===== src/rtl/jk_seq_pkg.sv =====
// Shared encodings for the JK command sequencer: command codes, FSM states
// and the JK next-state rule used by the reference model.
package jk_seq_pkg;

  typedef enum logic [1:0] {
    CMD_HOLD = 2'b00,
    CMD_RST  = 2'b01,
    CMD_SET  = 2'b10,
    CMD_TOG  = 2'b11
  } jk_cmd_e;

  typedef enum logic [1:0] {
    ST_IDLE  = 2'b00,
    ST_DRIVE = 2'b01,
    ST_CHECK = 2'b10
  } seq_state_e;

  function automatic logic jk_next(input logic q, input logic [1:0] jk);
    case (jk)
      CMD_HOLD: return q;
      CMD_RST:  return 1'b0;
      CMD_SET:  return 1'b1;
      default:  return ~q;
    endcase
  endfunction

endpackage


===== src/rtl/jk_cmd_fifo.sv =====
// First-word-fall-through command FIFO; DEPTH must be a power of two so the
// pointers wrap naturally.
module jk_cmd_fifo #(
  parameter int DEPTH = 4
) (
  input  logic                     clk,
  input  logic                     rst,
  input  logic                     i_push,
  input  logic                     i_pop,
  input  logic [1:0]               i_wdata,
  output logic [1:0]               o_rdata,
  output logic [$clog2(DEPTH):0]   o_count,
  output logic                     o_full,
  output logic                     o_empty
);

  localparam int AW = $clog2(DEPTH);

  logic [1:0]    r_mem [DEPTH];
  logic [AW-1:0] r_wr_ptr;
  logic [AW-1:0] r_rd_ptr;
  logic [AW:0]   r_count;
  logic          w_push;
  logic          w_pop;

  assign o_full  = (r_count == (AW+1)'(DEPTH));
  assign o_empty = (r_count == '0);
  assign o_count = r_count;
  assign o_rdata = r_mem[r_rd_ptr];
  assign w_push  = i_push && !o_full;
  assign w_pop   = i_pop && !o_empty;

  // NOTE: storage has no reset; the pointers and count define which entries are valid.
  always_ff @(posedge clk) begin
    if (w_push) r_mem[r_wr_ptr] <= i_wdata;
  end

  // NOTE: sequential state uses non-blocking assignments so every flop samples pre-edge values.
  always_ff @(posedge clk) begin
    if (!rst) begin
      r_wr_ptr <= '0;
      r_rd_ptr <= '0;
      r_count  <= '0;
    end else begin
      if (w_push) r_wr_ptr <= r_wr_ptr + 1'b1;
      if (w_pop)  r_rd_ptr <= r_rd_ptr + 1'b1;
      case ({w_push, w_pop})
        2'b10:   r_count <= r_count + 1'b1;
        2'b01:   r_count <= r_count - 1'b1;
        default: r_count <= r_count;
      endcase
    end
  end

endmodule


===== src/rtl/jk_cmd_sequencer.sv =====
// Buffers JK commands, pulses them onto J/K one at a time and checks the fed-back Q
// against a reference model. Optional macro JKSEQ_AUTOSYNC_EN resyncs the model on a failed check.
module jk_cmd_sequencer
  import jk_seq_pkg::*;
#(
  parameter int DEPTH = 4,
  parameter int CNT_W = 8
) (
  input  logic                   clk,
  input  logic                   rst,
  input  logic                   en,
  input  logic                   cmd_valid,
  output logic                   cmd_ready,
  input  logic [1:0]             cmd,
  input  logic                   q_in,
  output logic                   J,
  output logic                   K,
  output logic                   busy,
  output logic                   exp_q,
  output logic                   mismatch,
  output logic [CNT_W-1:0]       mismatch_cnt,
  output logic [$clog2(DEPTH):0] fifo_count
);

  seq_state_e       r_state;
  seq_state_e       w_state_nxt;
  logic             r_j;
  logic             r_k;
  logic             r_exp_q;
  logic             r_mismatch;
  logic [CNT_W-1:0] r_cnt;
  logic [1:0]       w_jk_nxt;
  logic             w_pop;
  logic             w_push;
  logic             w_fail;
  logic [1:0]       w_fifo_rdata;
  logic             w_full;
  logic             w_empty;

  assign cmd_ready = !w_full;
  assign w_push    = cmd_valid && cmd_ready;

  jk_cmd_fifo #(.DEPTH(DEPTH)) u_fifo (
    .clk     (clk),
    .rst     (rst),
    .i_push  (w_push),
    .i_pop   (w_pop),
    .i_wdata (cmd),
    .o_rdata (w_fifo_rdata),
    .o_count (fifo_count),
    .o_full  (w_full),
    .o_empty (w_empty)
  );

  // NOTE: every always_comb output gets a default first, so no path can infer a latch.
  always_comb begin
    w_state_nxt = r_state;
    w_pop       = 1'b0;
    w_jk_nxt    = 2'b00;
    case (r_state)
      ST_IDLE, ST_CHECK: begin
        if (en && !w_empty) begin
          w_pop       = 1'b1;
          w_jk_nxt    = w_fifo_rdata;
          w_state_nxt = ST_DRIVE;
        end else begin
          w_state_nxt = ST_IDLE;
        end
      end
      ST_DRIVE: w_state_nxt = ST_CHECK;
      default:  w_state_nxt = ST_IDLE;
    endcase
  end

  assign w_fail = (r_state == ST_CHECK) && (q_in != r_exp_q);

  always_ff @(posedge clk) begin
    if (!rst) begin
      r_state    <= ST_IDLE;
      r_j        <= 1'b0;
      r_k        <= 1'b0;
      r_exp_q    <= 1'b0;
      r_mismatch <= 1'b0;
      r_cnt      <= '0;
    end else begin
      r_state      <= w_state_nxt;
      {r_j, r_k}   <= w_jk_nxt;
      // The model advances at the same edge the flip-flop samples J/K.
      if (r_state == ST_DRIVE) r_exp_q <= jk_next(r_exp_q, {r_j, r_k});
      if (w_fail) begin
        r_mismatch <= 1'b1;
        if (r_cnt != '1) r_cnt <= r_cnt + 1'b1;
`ifdef JKSEQ_AUTOSYNC_EN
        r_exp_q <= q_in;
`else
        r_exp_q <= r_exp_q;
`endif
      end
    end
  end

  assign J            = r_j;
  assign K            = r_k;
  assign exp_q        = r_exp_q;
  assign mismatch     = r_mismatch;
  assign mismatch_cnt = r_cnt;
  assign busy         = (r_state != ST_IDLE) || !w_empty;

endmodule


===== config.mk =====
export PLATFORM = asap7
export DESIGN_NAME = jk_cmd_sequencer
export DESIGN_NICKNAME = d
export VERILOG_FILES = /design/src/rtl/jk_seq_pkg.sv /design/src/rtl/jk_cmd_fifo.sv /design/src/rtl/jk_cmd_sequencer.sv
export SDC_FILE = /design/constraint.sdc
export NUM_CORES = 1
export LEC_CHECK = 0
export BUFFER_PORTS_ARGS = -buffer_cell BUFx2_ASAP7_75t_R
export CORE_AREA = 1 1 7.7 7.9
export CORNER = TC
export CTS_CLUSTER_DIAMETER = 40
export DETAILED_ROUTE_END_ITERATION = 16
export DIE_AREA = 0 0 8.7 8.9
export PLACE_DENSITY = 0.8
export SETUP_SLACK_MARGIN = 2.0
export SYNTH_ARGS = -nofsm -noshare
export SYNTH_HDL_FRONTEND = slang
export SYNTH_HIERARCHICAL = 1
export SYNTH_MINIMUM_KEEP_SIZE = 0
export SYNTH_SLANG_ARGS = --single-unit

===== constraint.sdc =====
# times in ps, capacitances in fF
create_clock -name clk -period 290 [get_ports clk]
set_input_delay 0 -clock clk [delete_from_list [all_inputs] [get_ports clk]]
set_output_delay 0 -clock clk [all_outputs]
set_load 10 [all_outputs]

### Yosys cells after proc, flatten, opt, wreduce, memory -nomap -nowiden

Memories as Yosys holds them, arrays and structs flattened. A register that Yosys moved wholly into a read port is not among the register bits.
Index checks and enable logic that the tools add are counted.

| word-level totals | value |
|---|---|
| flip-flop bits (word level) | 19 |
| output and inout port bits | 17 |
| memories | 1 |
| input port bits | 7 |
| RAM bits | 8 |
| logic and storage cells | 51 |

Memory list:

| name | words | bits a word | read ports | clocked after memory_dff | write ports | RTL line | text |
|---|---|---|---|---|---|---|---|
| u_fifo.r_mem | 4 | 2 | 1 | 1 | 1 | jk_cmd_fifo.sv:19 | `logic [1:0] r_mem [DEPTH];` |

| cells by class | value |
|---|---|
| mux-type cells | 8 |
| reduce and logical (&&, ||, !) cells | 18 |
| bitwise gates (word level) | 3 |
| equality and inequality tests | 9 |
| $add $sub $neg | 5 |

Operator list:

| kind | number |
|---|---|
| 8-bit by 1-bit adder with 8-bit output, second input constant | 1 |
| 8-bit != test, second input constant | 1 |
| 2-bit by 1-bit == test with 1-bit output, second input constant | 3 |
| 2-bit == test, second input constant | 3 |
| 3-bit one-hot mux with 2 select lines | 1 |
| 3-bit AND reduction | 2 |
| 1-bit logical AND | 5 |
| 1-bit 2-to-1 mux | 5 |
| 2-bit by 1-bit adder with 2-bit output, second input constant | 2 |
| 2-bit zero test | 2 |
| 2-bit one-hot mux with 2 select lines | 1 |
| 2-bit nonzero test | 2 |
| 3-bit by 1-bit adder with 3-bit output, second input constant | 1 |
| 3-bit == test, second input constant | 1 |
| 1-bit zero test | 3 |
| 3-bit zero test | 1 |
| 1-bit inverter | 3 |
| 1-bit one-hot mux with 3 select lines | 1 |
| 3-bit by 1-bit subtractor with 3-bit output, second input constant | 1 |
| 2-bit AND reduction | 1 |
| 2-bit OR reduction | 1 |
| 1-bit logical OR | 1 |
| 1-bit != test | 1 |

### Logic depth before layout (Yosys ltp)

Gate-level depths: netlist of the first run.

| logic depth | value |
|---|---|
| word-level depth | 8 |
| depth in mapped cells | 9 |

### Hierarchy

The synthesis of the first run kept the hierarchy.

Modules (own cells, without submodules):

| module | instances | area each (µm²) | cells each | seq. area each (µm²) |
|---|---|---|---|---|
| jk_cmd_fifo | 1 | 12.160 | 99 | 4.957 |
| jk_cmd_sequencer | 1 | 9.769 | 82 | 4.082 |

### Worst setup path after synthesis of the first run

Ideal clock, no wire load.

| timing path | value |
|---|---|
| path kind | register to register |
| from | register u_fifo.r_count[0], in the netlist u_fifo/o_count[0] |
| to | register u_fifo.r_count[2], in the netlist u_fifo/o_count[2] |
| arrival time | 303.5 ps |
| path buffers | 0 |
| clock period less this slack | 323.7 ps |
| setup slack | -33.7 ps |
| cell stages (with the launch flop) | 9 |
| setup time | 20.3 ps |
| path through | DFFHQNx1 > NAND2x1 > NOR2x1 > INVx1 > AND2x2 > INVx1 > OR3x1 > AOI22x1 > AND3x1 |

| between the ends | value |
|---|---|
| elaborated cells on any way between the ends | 16 |

RTL lines:

| what | RTL line | text |
|---|---|---|
| from (decl) | jk_cmd_fifo.sv:22 | `logic [AW:0] r_count;` |
| from (signal assigned) | jk_cmd_fifo.sv:48 | `2'b10: r_count <= r_count + 1'b1;` |
| from (signal assigned) | jk_cmd_fifo.sv:49 | `2'b01: r_count <= r_count - 1'b1;` |
| from (signal assigned) | jk_cmd_fifo.sv:50 | `default: r_count <= r_count;` |
| 3-bit == test * | jk_cmd_fifo.sv:26 | `assign o_full = (r_count == (AW+1)'(DEPTH));` |
| via w_full | jk_cmd_sequencer.sv:37 | `logic w_full;` |
| 1-bit zero test * | jk_cmd_sequencer.sv:40 | `assign cmd_ready = !w_full;` |
| via cmd_ready | jk_cmd_sequencer.sv:13 | `output logic cmd_ready,` |
| 1-bit logical AND * | jk_cmd_sequencer.sv:41 | `assign w_push = cmd_valid && cmd_ready;` |
| via w_push | jk_cmd_sequencer.sv:34 | `logic w_push;` |
| 1-bit logical AND * | jk_cmd_fifo.sv:30 | `assign w_push = i_push && !o_full;` |
| 2-bit by 1-bit == test with 1-bit output / 2-bit == test (equally long branches) | jk_cmd_fifo.sv:47 | `case ({w_push, w_pop})` |
| 3-bit one-hot mux with 2 select lines / 2-bit nonzero test (equally long branches) | -- |  |

The timed path passes the listed nets; every way through them passes the cells marked *.
A chain may end at the register's enable or synchronous reset.

### Final worst setup path of the first run

| timing path | value |
|---|---|
| from | register u_fifo.r_count[1], in the netlist u_fifo/o_count[1] |
| to | register u_fifo.r_count[2], in the netlist u_fifo/o_count[2] |

| between the ends | value |
|---|---|
| word-level cells in the longest chain between the ends | 8 |
| elaborated cells on any way between the ends | 16 |

Ends and longest elaborated chain:

| what | RTL line | text |
|---|---|---|
| 3-bit zero test * | jk_cmd_fifo.sv:27 | `assign o_empty = (r_count == '0);` |
| via w_empty | jk_cmd_sequencer.sv:38 | `logic w_empty;` |
| 1-bit zero test * | jk_cmd_fifo.sv:31, jk_cmd_sequencer.sv:62 |  |
| 1-bit logical AND | jk_cmd_sequencer.sv:62 | `if (en && !w_empty) begin` |
| 1-bit 2-to-1 mux | jk_cmd_sequencer.sv:62 |  |
| 1-bit 2-to-1 mux | jk_cmd_sequencer.sv:60 | `case (r_state)` |
| 1-bit logical AND * | jk_cmd_fifo.sv:31 | `assign w_pop = i_pop && !o_empty;` |
| 2-bit by 1-bit == test with 1-bit output / 2-bit == test (equally long branches) | jk_cmd_fifo.sv:47 |  |
| 3-bit one-hot mux with 2 select lines / 2-bit nonzero test (equally long branches) | -- |  |

Marked as above.

==> results.txt, run 1 <==
- Average wire per standard cell: approximately 1.3 um
- Once layout is complete, the utilization of the core stands at 0.592.
- In this run the power spent charging and discharging nets is ~88 uW.
* Cell internal pwr: 231 uW
- The final hold violation count came to 0.
* Share of power burned in the clock network: 0.320
- Counting flops and latches in the post-synthesis netlist gives 31.
- The mapped netlist covers 21.9 sq um.
- IR drop worst, VDD: 3.11 mV
* Number of slew-limit violations in the final report: 0
* WHS Path Cells: 4
* Master cell of the clock root buffer: BUFx2
- The first global-routing pass estimated about 580 um of wire.
- Max Freq: 3750 MHz
- The netlist uses 28 different library cells.
- Worst clock skew: 5.46 ps
- The worst hold path belongs to the class input port to flip-flop.
- Yosys synthesis warning count: 33
- R2r setup slk: 23 ps
- Fraction of registers with async set or reset after synthesis: 0
- Clock tree from TritonCTS: done
- Required time of the critical path: 329 ps
* Highest fanout seen on the critical path: 6
* Leakage power: roughly 24 nW
- Max stage delay cell, worst path: DFFHQNx1
- Worst skew pair latency: roughly 52 ps
- The number of nets handed over by synthesis was 188.
- Number of routed nets with antenna violations: 0
- Sinks on the clock net: 31
- Nets: 224
- Setup violations remaining at the end of the flow were counted as 0.
* Depth of the worst register-to-register path: 7
- Power per cell area: between 10000 and 15000 nW/um^2
- Part of the cycle the worst path needs: 0.920
- Synthesis handed over a netlist of 181 instances.
* Routed Wire Length: between 300 and 400 um
* Number of antenna cells inserted: 0
- Data on the critical path arrives at its endpoint at 306 ps.
- The tool flagged a number of max-cap violations equal to 0.
- Commonest non-fill, non-tap cells in the layout: BUFx2, INVx1, DFFHQNx1
- Of the synthesized area, sequential elements account for 0.412.
* Category of cells accounting for the largest share of critical-path delay: simple AND/OR/NAND/NOR gates
- H-tree Lvls: 2
- Endpoint, Worst Hold: u_fifo/r_mem[0][1]
* Outcome: finished clean
- Die extent in x: 8.70 um
- 24 I/O pins were placed.
- Overall die area: slightly below 80 sq um
- Hold Path Origin: cmd[1]
- In this run, the number of DRC markers left after iteration 0 of detailed routing was 1.
* Vias in the first global route: roughly 1400
- Maximum number of pins on one net before global-route repair: 25
* Relative area change from synthesis to final layout: 20.9%
- For this block, the via count after detailed routing is 1559.
- Together, buffers and inverters on the worst path number 2.
- After filler insertion, the fill cell instance count of the layout stands at 258.
* Switching power share of the total: 0.276
- Total track usage: 0.0591
- Combined area of the multi-input logic cells: 10.9 sq um
- Setup repair after global routing left no endpoint under its margin.
* Sequential group share of total power: 0.481
- Detail-routed via count per cell: 5.82
- Most used flip-flop cell after synthesis: DFFHQNx1
* Launch point of the worst reg-to-reg path: u_fifo/o_count[1]
* Average footprint of a synthesized cell: 0.121 sq um
* Most prevalent standard cell on the critical path: AND3x1
- After legalization and detailed placement, the total HPWL measured about 260 um.
- The critical path is of the flip-flop to flip-flop type.
* Slew of the pin with the lowest slew margin: between 80 and 90 ps
* Proportion of layout cells with a drive suffix above 1: 0.353
- The worst pin sits at a relative slew slack of 0.745.
* End of the worst register-to-register path: u_fifo/o_count[2]
- In this run, CTS created clock tree buffers numbering 5.
- The worst setup path is launched from a flip-flop.
- The pre-antenna-repair detailed-routing pass consisted of 2 iterations.
- Final sum of negative setup slack: 0 ps
- Across the whole layout, storage elements account for 9.04 sq um.
- The initialized floorplan defines 25 standard-cell rows.
- Core region area: 44.8 sq um
- Time the final worst path needs with I/O delays and setup: 267 ps
- The die is roughly 8.9 um tall.
* Initial standard-cell utilization of the core: 0.489
* CP Cell Sequence: AND3x1 -> INVx1 -> AND3x1 -> BUFx3 -> OR3x1 -> AOI22x1 -> AND3x1
* Maximum buffer depth of the clock tree: 2
- Summed over all layers, the global routing overflow is 0.
- Routability-driven placement finished with a final weighted congestion of between 0.4 and 0.5.
* Buffers on Ports: 23
* Gate power share: 0.199
- Commonest non-fill, non-tap cell in the layout: BUFx2
- DRC: 0
* Kind of capture point of the worst setup path: flip-flop
- Clock-pin slew was measured on the worst setup and hold paths at 35 ps.
* Critical path's largest stage delay: approximately 66 ps
stage by stage:
step / setup WS (ps) / std cells / cell area, sq um / power [mW] / hold WS, ps
after floorplan: -1.27 / 181 / 22.0 / 0.212 / 1.85
after CTS: 23.7 / 267 / 26.4 / 0.319 / 0.462
after global placement: 31.2 / 253 / 25.1 / 0.220 / 30.0
after global routing: 12.2 / 268 / 26.5 / 0.327 / 5.29
final: 23.3 / 268 / 26.5 / 0.319 / 6.92
after detailed placement: 25.6 / 253 / 25.1 / 0.221 / 30.4
cell families after synthesis:
logic type,share of synthesized area
DFF,0.412
and+or+nand+nor,0.295
xor gates and xnor gates,0.0226
buffers and inverters,0.0918
AOI/OAI and AO/OA,0.179
tightest hold or removal path, stage by stage:
cell	delay, ps
BUFx2	15
BUFx2	17
BUFx2	21
AO21x1	21
sequential cells by signal, summed over array words and instances (netlist names), named ones only:
signal / cells
mismatch_cnt: 8
u_fifo/r_mem: 8
u_fifo/r_rd_ptr: 2
r_state: 2
exp_q: 1
K: 1
u_fifo/r_wr_ptr: 2
J: 1
mismatch: 1
u_fifo/o_count: 3
cell usage after synthesis (3+ instances only):
master    count  area share
OR3x1         9       0.036
AND2x2        9       0.036
NAND2x1       8       0.032
INVx1        34       0.068
BUFx2         4       0.013
OAI21x1       3       0.016
NOR2x1       10       0.040
DFFHQNx1     31        0.41
AND5x1        3       0.016
OA211x2       7       0.037
OA21x2        7       0.033
AO21x1       17       0.068
OR4x1         3       0.014
AND3x1       17       0.068
worst max path at each step:
stage | from | end | slack [ps] | depth (start not counted)
2_1_floorplan | u_fifo/o_count[0] | u_fifo/o_count[2] | -1 | 8
3_3_place_gp | u_fifo/o_count[0] | u_fifo/o_count[0] | 31 | 8
3_5_place_dp | u_fifo/o_count[0] | u_fifo/o_count[0] | 26 | 8
4_1_cts | u_fifo/o_count[1] | u_fifo/o_count[2] | 24 | 7
5_1_grt | u_fifo/o_count[0] | u_fifo/o_count[2] | 12 | 8
6_report | u_fifo/o_count[1] | u_fifo/o_count[2] | 23 | 7
routing by layer:
layer / wire length [um] / vias up / GRT usage / share of wire
M1: - / 669 / - / -
M2: 151 / 815 / 0.126 / 0.43
M3: 166 / 61 / 0.116 / 0.47
M4: 24 / 14 / 0.0233 / 0.068
M5: 9 / 0 / 0.0221 / 0.026
M6: 0 / 0 / 0 / 0
M7: 0 / - / 0 / 0
layout make-up:
class,instances,area share
inverters,34,0.0572
clock buffers,6,0.0302
flip-flops and latches,31,0.341
clock inverters,2,0.00550
repair buffers,35,0.0990
multi-input cells,110,0.412
well taps,50,0.0550
what timing repair did:
item	CTS	global route
gates resized for setup	0	0
setup buffers	0	0
hold buffers	6	1
hold endpoints to repair	23	1
power by group through the flow:
stage	clock network, mW	registers [mW]	logic [mW]
4_1_cts	0.102	0.154	0.0635
2_1_floorplan	0	0.159	0.0524
5_1_grt	0.106	0.154	0.0667
3_3_place_gp	0	0.159	0.0612
3_5_place_dp	0	0.159	0.0620
6_report	0.102	0.154	0.0634
No activity file was read; power rests on OpenSTA's default activity.
==> inputs of run 2 (changes only) <==
--- a/config.mk
+++ b/config.mk
@@ -6,12 +6,12 @@
 export NUM_CORES = 1
 export LEC_CHECK = 0
 export BUFFER_PORTS_ARGS = -buffer_cell BUFx2_ASAP7_75t_R
-export CORE_AREA = 1 1 7.7 7.9
+export CORE_AREA = 1 1 8.1 8.3
 export CORNER = TC
 export CTS_CLUSTER_DIAMETER = 40
 export DETAILED_ROUTE_END_ITERATION = 16
-export DIE_AREA = 0 0 8.7 8.9
-export PLACE_DENSITY = 0.8
+export DIE_AREA = 0 0 9.1 9.3
+export PLACE_DENSITY = 0.73
 export SETUP_SLACK_MARGIN = 2.0
 export SYNTH_ARGS = -nofsm -noshare
 export SYNTH_HDL_FRONTEND = slang
==> run 2 against run 1 <==
Sequential share of layout area up 0.49 points. Critical path type unchanged. Critical endpoint is now u_fifo/r_rd_ptr[1]. Design area down 1.4%. Maximum frequency down 0.60%.
==> results.txt, run 2 (synthesized netlist as in run 1, its figures left out) <==
* Outcome: finished clean
- The worst slew slack as a fraction of its limit is 0.736 (-0.00851).
- The count of routing violations after the opening detailed-route iteration was 33 (+32).
* Slew of the pin with the lowest slew margin: 84.5 ps (+2.72 ps)
* Initial standard-cell utilization of the core: 0.442 (-0.0475)
* Required time of the critical path: 336 ps (+7 ps)
- Maximum number of pins on one net before global-route repair: 25 (unchanged)
- The count of pins on the block boundary came to 24 (unchanged).
* Class of the most critical hold timing path: input port to flip-flop
* Core region area: 49.7 sq um (+11%)
- Worst endpoint data arrival time: 314 ps (+8 ps)
- Number of maximum-capacitance constraint violations: 0 (unchanged)
- The final hold violation count came to 0 (unchanged).
- The height of the die came to 9.30 um (+4.5%).
- Setup repair after global routing left no endpoint under its margin.
- The number of clock buffers inserted by TritonCTS was 5 (unchanged).
* Worst Slack Setup Final: 21.7 ps (-1.61 ps)
* Highest fanout seen on the critical path: 8 (+2)
- The endpoint identified for the worst register-to-register timing path is u_fifo/r_rd_ptr[1].
- Wire length of the first global-routing pass: 578 um (-1.0%)
- The filler cell count is 295 (+14%).
- Post-CTS setup-driven buffer insertion count: 0 (unchanged)
- The library cells used most frequently in the layout, excluding fill and tap cells, are BUFx2, INVx1, DFFHQNx1.
* Leakage power: 23.2 nW (-3.2%)
- The fmax came to 3730 MHz (-0.60%).
- Worst clock skew: 3.42 ps (-2.03 ps)
- Final sum of negative setup slack: 0 ps (unchanged)
- Placement Rows: 26 (+4.0%)
- Master cell of the clock root buffer: BUFx2
- Sinks on the clock net: 31 (unchanged)
- Total track usage: 0.0540 (-0.00511)
- Proportion of layout cells with a drive suffix above 1: 0.350 (-0.00298)
- Number of slew-limit violations in the final report: 0 (unchanged)
* Average wire per standard cell: 1.29 um (-1.5%)
* Die extent in x: 9.10 um (+4.6%)
* Placed inst area: 25.1 sq um (+0.23%)
* Buffers on Ports: 23 (unchanged)
* WHS Path Cells: 3 (-1)
- Dpl cells: 255 (+0.79%)
- The placed wire-length estimate after detailed placement came to 256 um (-2.4%).
- The placer congestion estimate came to 0.479 (+0.48%).
- The first-pass iteration count of the detailed router came to 3 (+1).
* Overall die area: 84.6 sq um (+9.3%)
- Hold-fix buffers, CTS: 6 (unchanged)
- The global-route congestion overflow total came to 0 (unchanged).
- Pre-CTS worst setup slack: 22.8 ps (-2.86 ps)
- The path with the worst hold slack has its endpoint at mismatch_cnt[6].
* Worst skew pair latency: 49 ps (-4 ps)
* Clock tree from TritonCTS: done
* Maximum buffer depth of the clock tree: 2 (unchanged)
- The H-tree level count came to 2 (unchanged).
* Number of routed nets with antenna violations: 0 (unchanged)
- The fraction of the cycle the final worst path needs is 0.925 (+0.00557).
- The total wire length after detailed routing was 348 um (-1.1%).
- The final cell count without fillers came to 269 (+0.37%).
- R2r setup slk: 22 ps (-2 ps)
- Kind of capture point of the worst setup path: flip-flop
- From synthesis to final layout, the design area changed by 19.2%.
* Hold Path Origin: rst
- Time the final worst path needs with I/O delays and setup: 268 ps (+1.61 ps)
- The total vias in the final route was 1522 (-2.4%).
* Number of gates resized after cts: 0 (unchanged)
- The worst reg-to-reg path cell count is 7 (unchanged).
* Detail-routed via count per cell: 5.66 (-2.7%)
- Nets: 225 (+0.45%)
- The peak supply drop is 2.12 mV (-32%).
- In this run the critical register-to-register path is launched from u_fifo/o_count[0].
- The number of design rule violations left after detail routing is 0 (unchanged).
- Leaving out fill and tap cells, the most frequent cell in the layout is BUFx2.
- Vias in the first global route: 1406 (+0.57%)
- Post-route standard cell area excluding fillers: 26.1 sq um (-1.4%)
- The clock transition at the registers of the reported paths was 27 ps (-8 ps).
- The critical path is of the flip-flop to flip-flop type.
- Kind of start point of the critical path: flip-flop
- Final cell utilization of the core: 0.526 (-0.0651)
* Power per cell area: 10600 nW/um^2 (-12%)
- The final setup violation count came to 0 (unchanged).
- The number of antenna repair diodes is 0 (unchanged).
[run 2: cell types whose count changed in the layout (fill, tap and decap cells not counted), sizes merged]
cell	previous run	this run
BUF	41	42
INV	36	34
[run 2: worst max path at each step]
stage / cells after the start / slack (ps) / start / to
after floorplan: 8 / -1 / u_fifo/o_count[0] / u_fifo/o_count[2]
after global placement: 9 / 27 / u_fifo/o_count[1] / u_fifo/o_count[2]
after detailed placement: 7 / 23 / u_fifo/o_count[0] / u_fifo/o_count[0]
after CTS: 7 / 23 / u_fifo/o_count[0] / u_fifo/r_rd_ptr[1]
after global routing: 7 / 14 / u_fifo/o_count[0] / flip-flop
final: 7 / 22 / u_fifo/o_count[0] / u_fifo/r_rd_ptr[1]
[run 2: where the power goes]
part / leakage, nW / switching (mW) / internal, mW
combinational: 15.9 / 0.0329 / 0.0313
clock: 0.409 / 0.0383 / 0.0210
sequential: 6.90 / 0.00810 / 0.146
[run 2: cell type report]
cell class | count | area, sq um | share of cell area
multi-input combinational | 110 | 10.9 | 0.418
clock buffer | 6 | 0.437 | 0.0167
tap | 52 | 1.52 | 0.0580
sequential | 31 | 9.04 | 0.346
timing repair buffer | 36 | 2.70 | 0.103
inverter | 34 | 1.52 | 0.0580
[run 2: worst max-delay path: stages (launching register included)]
cell	delay, ps
DFFHQNx1	64
AND3x1	26
INVx1	9
AND3x1	46
INVx1	27
OR3x2	44
XOR2x1	27
AND2x4	20
[run 2: routing by layer]
metal | up-vias | GRT usage | wire length [um] | share of wire
M7 | - | 0 | 0 | 0
M6 | 0 | 0 | 0 | 0
M4 | 13 | 0.0267 | 29 | 0.083
M3 | 59 | 0.0877 | 144 | 0.41
M2 | 781 | 0.131 | 162 | 0.47
M5 | 0 | 0.0225 | 12 | 0.034
M1 | 669 | - | - | -
[run 2: per-stage QoR]
step	power [mW]	hold WS (ps)
finish	0.277	13.5
global route	0.286	11.3
CTS	0.278	0.143
detailed placement	0.222	30.3
global placement	0.221	30.5
floorplan	0.212	1.85
==> inputs of run 3 (changes only) <==
--- a/config.mk
+++ b/config.mk
@@ -5,13 +5,14 @@
 export SDC_FILE = /design/constraint.sdc
 export NUM_CORES = 1
 export LEC_CHECK = 0
+export ABC_AREA = 1
 export BUFFER_PORTS_ARGS = -buffer_cell BUFx2_ASAP7_75t_R
-export CORE_AREA = 1 1 8.1 8.3
+export CORE_AREA = 1 1 8.4 8.6
 export CORNER = TC
 export CTS_CLUSTER_DIAMETER = 40
 export DETAILED_ROUTE_END_ITERATION = 16
-export DIE_AREA = 0 0 9.1 9.3
-export PLACE_DENSITY = 0.73
+export DIE_AREA = 0 0 9.4 9.6
+export PLACE_DENSITY = 0.71
 export SETUP_SLACK_MARGIN = 2.0
 export SYNTH_ARGS = -nofsm -noshare
 export SYNTH_HDL_FRONTEND = slang
==> run 3 against run 2 <==
Synthesized cell count is 2.8% higher. Setup slack worse by 4.5 ps. Synthesized area rose by 8.3%. Non-clock buffer count is 1 lower. Highest routed layer unchanged. Critical path type unchanged. Largest power group unchanged. Routed wire length is 1.7% higher.
==> results.txt, run 3 <==
- Highest fanout seen on the critical path: 7 (-1)
- The clock network latency to the later pin of the worst-skew pair came to 50 ps (+2 ps).
- The global routing stage identified its most utilized layer as M2.
* Pre-CTS worst setup slack: 19.3 ps (-3.50 ps)
- The post-cts resize count came to 0 (unchanged).
- Leading cell types by total area after synthesis: DFFHQNx1, NAND2x1, AOI21x1
- Commonest non-fill, non-tap cells in the layout: BUFx2, DFFHQNx1, NAND2x1
* Clock transition at the register clock pins on the worst setup and hold paths after CTS: 30 ps (+3 ps)
* Hold-fix buffers, CTS: 7 (+1)
* Most numerous cell in the Yosys netlist: DFFHQNx1
- The average wire length per cell after detail routing came to 1.26 um (-2.3%).
- The worst-case hold slack came to 3.65 ps (-9.90 ps).
* Class of the most critical setup path: flip-flop to flip-flop
* H-tree Lvls: 2 (unchanged)
* Leakage power: 24.4 nW (+4.8%)
* Detail-routed via count per cell: 5.54 (-2.1%)
* End of the worst register-to-register path: u_fifo/r_mem[3][0]
- The height of the die came to 9.60 um (+3.2%).
- The fmax is 3670 MHz (-1.6%).
- Detailed Routing Iterations Pass 1: 3 (unchanged)
- Die extent in x: 9.40 um (+3.3%)
* GR Util M4: 0.0219 (-0.00476)
* Number of maximum-capacitance constraint violations: 0 (unchanged)
- Total track usage: 0.0538 (-0.000242)
- Cells after synthesis: 186 (+2.8%)
- Setup repair after global routing left no endpoint under its margin.
- DRC: 0 (unchanged)
- The sink count of the clock tree is 31 (unchanged).
- The fraction of final layout cells sized beyond drive strength 1 is 0.358 (+0.00818).
- Slew of the pin with the lowest slew margin: 98.2 ps (+13.7 ps)
- For hold timing, the worst endpoint is u_fifo/o_count[0].
* Yosys top cell area share: 0.381 (-0.0316)
* Routed Wire Length: 354 um (+1.7%)
- The cell depth of the worst min-delay path is 4 (+1).
* Setup-violating endpoint count in the final report: 0 (unchanged)
* Sequential share of the synthesized area: 0.381 (-0.0316)
- Number of slew-limit violations in the final report: 0 (unchanged)
* Leading cell types by count after synthesis: DFFHQNx1, NAND2x1, INVx1
- The floorplan die area was 90.2 sq um (+6.6%).
- Worst endpoint data arrival time: 311 ps (-3 ps)
- The number of nets with antenna violations after detailed routing was 0 (unchanged).
* Power per cell area: 15900 nW/um^2 (+50%)
- The worst-case register-to-register setup slack came to 17 ps (-4 ps).
- The net count after synthesis is 193 (+2.7%).
* Outcome: finished clean
- Hold Vio Cnt, Final: 0 (unchanged)
* Average footprint of a synthesized cell: 0.128 sq um (+5.4%)
* Crit. path cell count: 8 (+1)
* Yosys synthesis warning count: 33 (unchanged)
* Nets: 232 (+3.1%)
- The clock period minus worst slack is 273 ps (+4.50 ps).
* Clock tree from TritonCTS: done
* Relative area change from synthesis to final layout: 19.9%
* Maximum number of pins on one net before global-route repair: 15 (-40%)
* Initial standard-cell utilization of the core: 0.444 (+0.00206)
- M2 capacity usage during global routing: 0.121 (-0.0109)
* Aggregate global routing overflow: 0 (unchanged)
- Hold Path Origin: rst
- Number of antenna cells inserted: 0 (unchanged)
* Depth of the worst register-to-register path: 8 (+1)
* Post-CTS setup-driven buffer insertion count: 0 (unchanged)
- The total buffers and inverters traversed by the critical path was 1 (-1).
- Register bit total from synthesis: 31 (unchanged)
- The tightest min-delay check is of the input port to flip-flop type.
- Leaving out fill and tap cells, the most frequent cell in the layout is BUFx2.
- The placed wire-length estimate after detailed placement came to 274 um (+7.3%).
- TritonCTS Buffers: 5 (unchanged)
* Critical path's largest stage delay: 65 ps (about the same)
- The count of buffers inserted at the top-level ports came to 23 (unchanged).
* CP Cell Sequence: NAND2x2 -> NOR2x1 -> INVx3 -> AND2x4 -> OAI21x1 -> OR3x1 -> NAND2x1 -> OA21x2
- The summed instance area of the synthesized netlist was 23.8 sq um (+8.3%).
- The fraction of the cycle the final worst path needs is 0.941 (+0.0155).
- In the synthesized netlist the dominant register cell turns out to be DFFHQNx1.
- Worst Slack Setup Final: 17.2 ps (-4.50 ps)
- The total vias in the final route is 1551 (+1.9%).
- The slowest stage of the critical path belongs to the cell DFFHQNx1.
* M3 usage: 0.0965 (+0.00877)
- The number of different library cells in the post-synthesis netlist came to 24 (-14%).
- Master cell of the clock root buffer: BUFx2
* Number of top-level pins: 24 (unchanged)
- Gp weighted congestion: 0.508 (+6.0%)
* Headroom to the max-slew limit: 0.693 (-0.0428)
- Kind of capture point of the worst setup path: flip-flop
* Wire length of the first global-routing pass: 608 um (+5.2%)
- Vias in the first global route: 1467 (+4.3%)
- Maximum buffer depth of the clock tree: 2 (unchanged)
- STA classifies the critical path startpoint as a flip-flop.
* Worst clock skew: 4.24 ps (+0.815 ps)
- Fraction of registers with async set or reset after synthesis: 0 (unchanged)
- The startpoint identified for the worst register-to-register timing path is u_fifo/o_count[1].
- Category of cells accounting for the largest share of critical-path delay: simple AND/OR/NAND/NOR gates
- IR drop worst, VDD: 3.55 mV (+68%)
- Iteration-0 DRC Markers: 14 (-58%)
* Required time of the critical path: 328 ps (-8 ps)
- The placeable core region came to 53.5 sq um (+7.8%).
- The number of core rows was 27 (+3.8%).
- The largest total area in the synthesized netlist belongs to DFFHQNx1.
-- run 3: cell families (layout without fill, tap and decap cells) --
family | Yosys count | count (layout) | synth area share
AOI/OAI and AO/OA | 48 | 48 | 0.214
xor gates and xnor gates | 4 | 4 | 0.0276
buffers and inverters | 30 | 70 | 0.0675
DFF | 31 | 31 | 0.381
and+or+nand+nor | 73 | 73 | 0.310
-- run 3: worst max-delay path by stage --
stage                                     to  slack, ps               from
after global placement    u_fifo/r_mem[3][0]         23  u_fifo/o_count[1]
after global routing               flip-flop          6  u_fifo/o_count[1]
after CTS                 u_fifo/r_mem[3][0]         17  u_fifo/o_count[1]
after detailed placement           flip-flop         19  u_fifo/o_count[1]
final                     u_fifo/r_mem[3][0]         17  u_fifo/o_count[1]
after floorplan            u_fifo/o_count[2]         -9  u_fifo/o_count[2]
-- run 3: final cells by class --
class                      count  area (sq um)
fill                         304          25.0
multi-input combinational    125          13.2
sequential                    31          9.05
timing repair buffer          35          2.62
tap                           54          1.57
inverter                      27          1.40
clock buffer                   8         0.671
-- run 3: tightest hold or removal path: cells and delay by family --
family,cells,cell delay [ps]
buffers and inverters,2,47
AO/OA/AOI/OAI,2,22
-- run 3: metal layers --
metal / share of wire / wire length, um
M2: 0.43 / 153
M3: 0.46 / 163
M4: 0.065 / 23
M5: 0.040 / 14
M6: 0 / 0
M7: 0 / 0
-- run 3: through the flow --
step	util	area (sq um)	TNS, ps	total power, mW	std cells
6_report	0.532	28.5	0	0.453	280
5_1_grt	0.532	28.5	0	0.469	280
4_1_cts	0.532	28.5	0	0.456	280
3_5_place_dp	0.510	27.3	0	0.382	265
3_3_place_gp	0.510	27.3	0	0.382	265
2_1_floorplan	-	23.9	-10.4	0.353	186
-- run 3: where the power goes --
part / total [mW] / switching [mW] / internal [mW]
combinational: 0.180 / 0.106 / 0.0742
clock: 0.0759 / 0.0425 / 0.0334
sequential: 0.197 / 0.0234 / 0.173
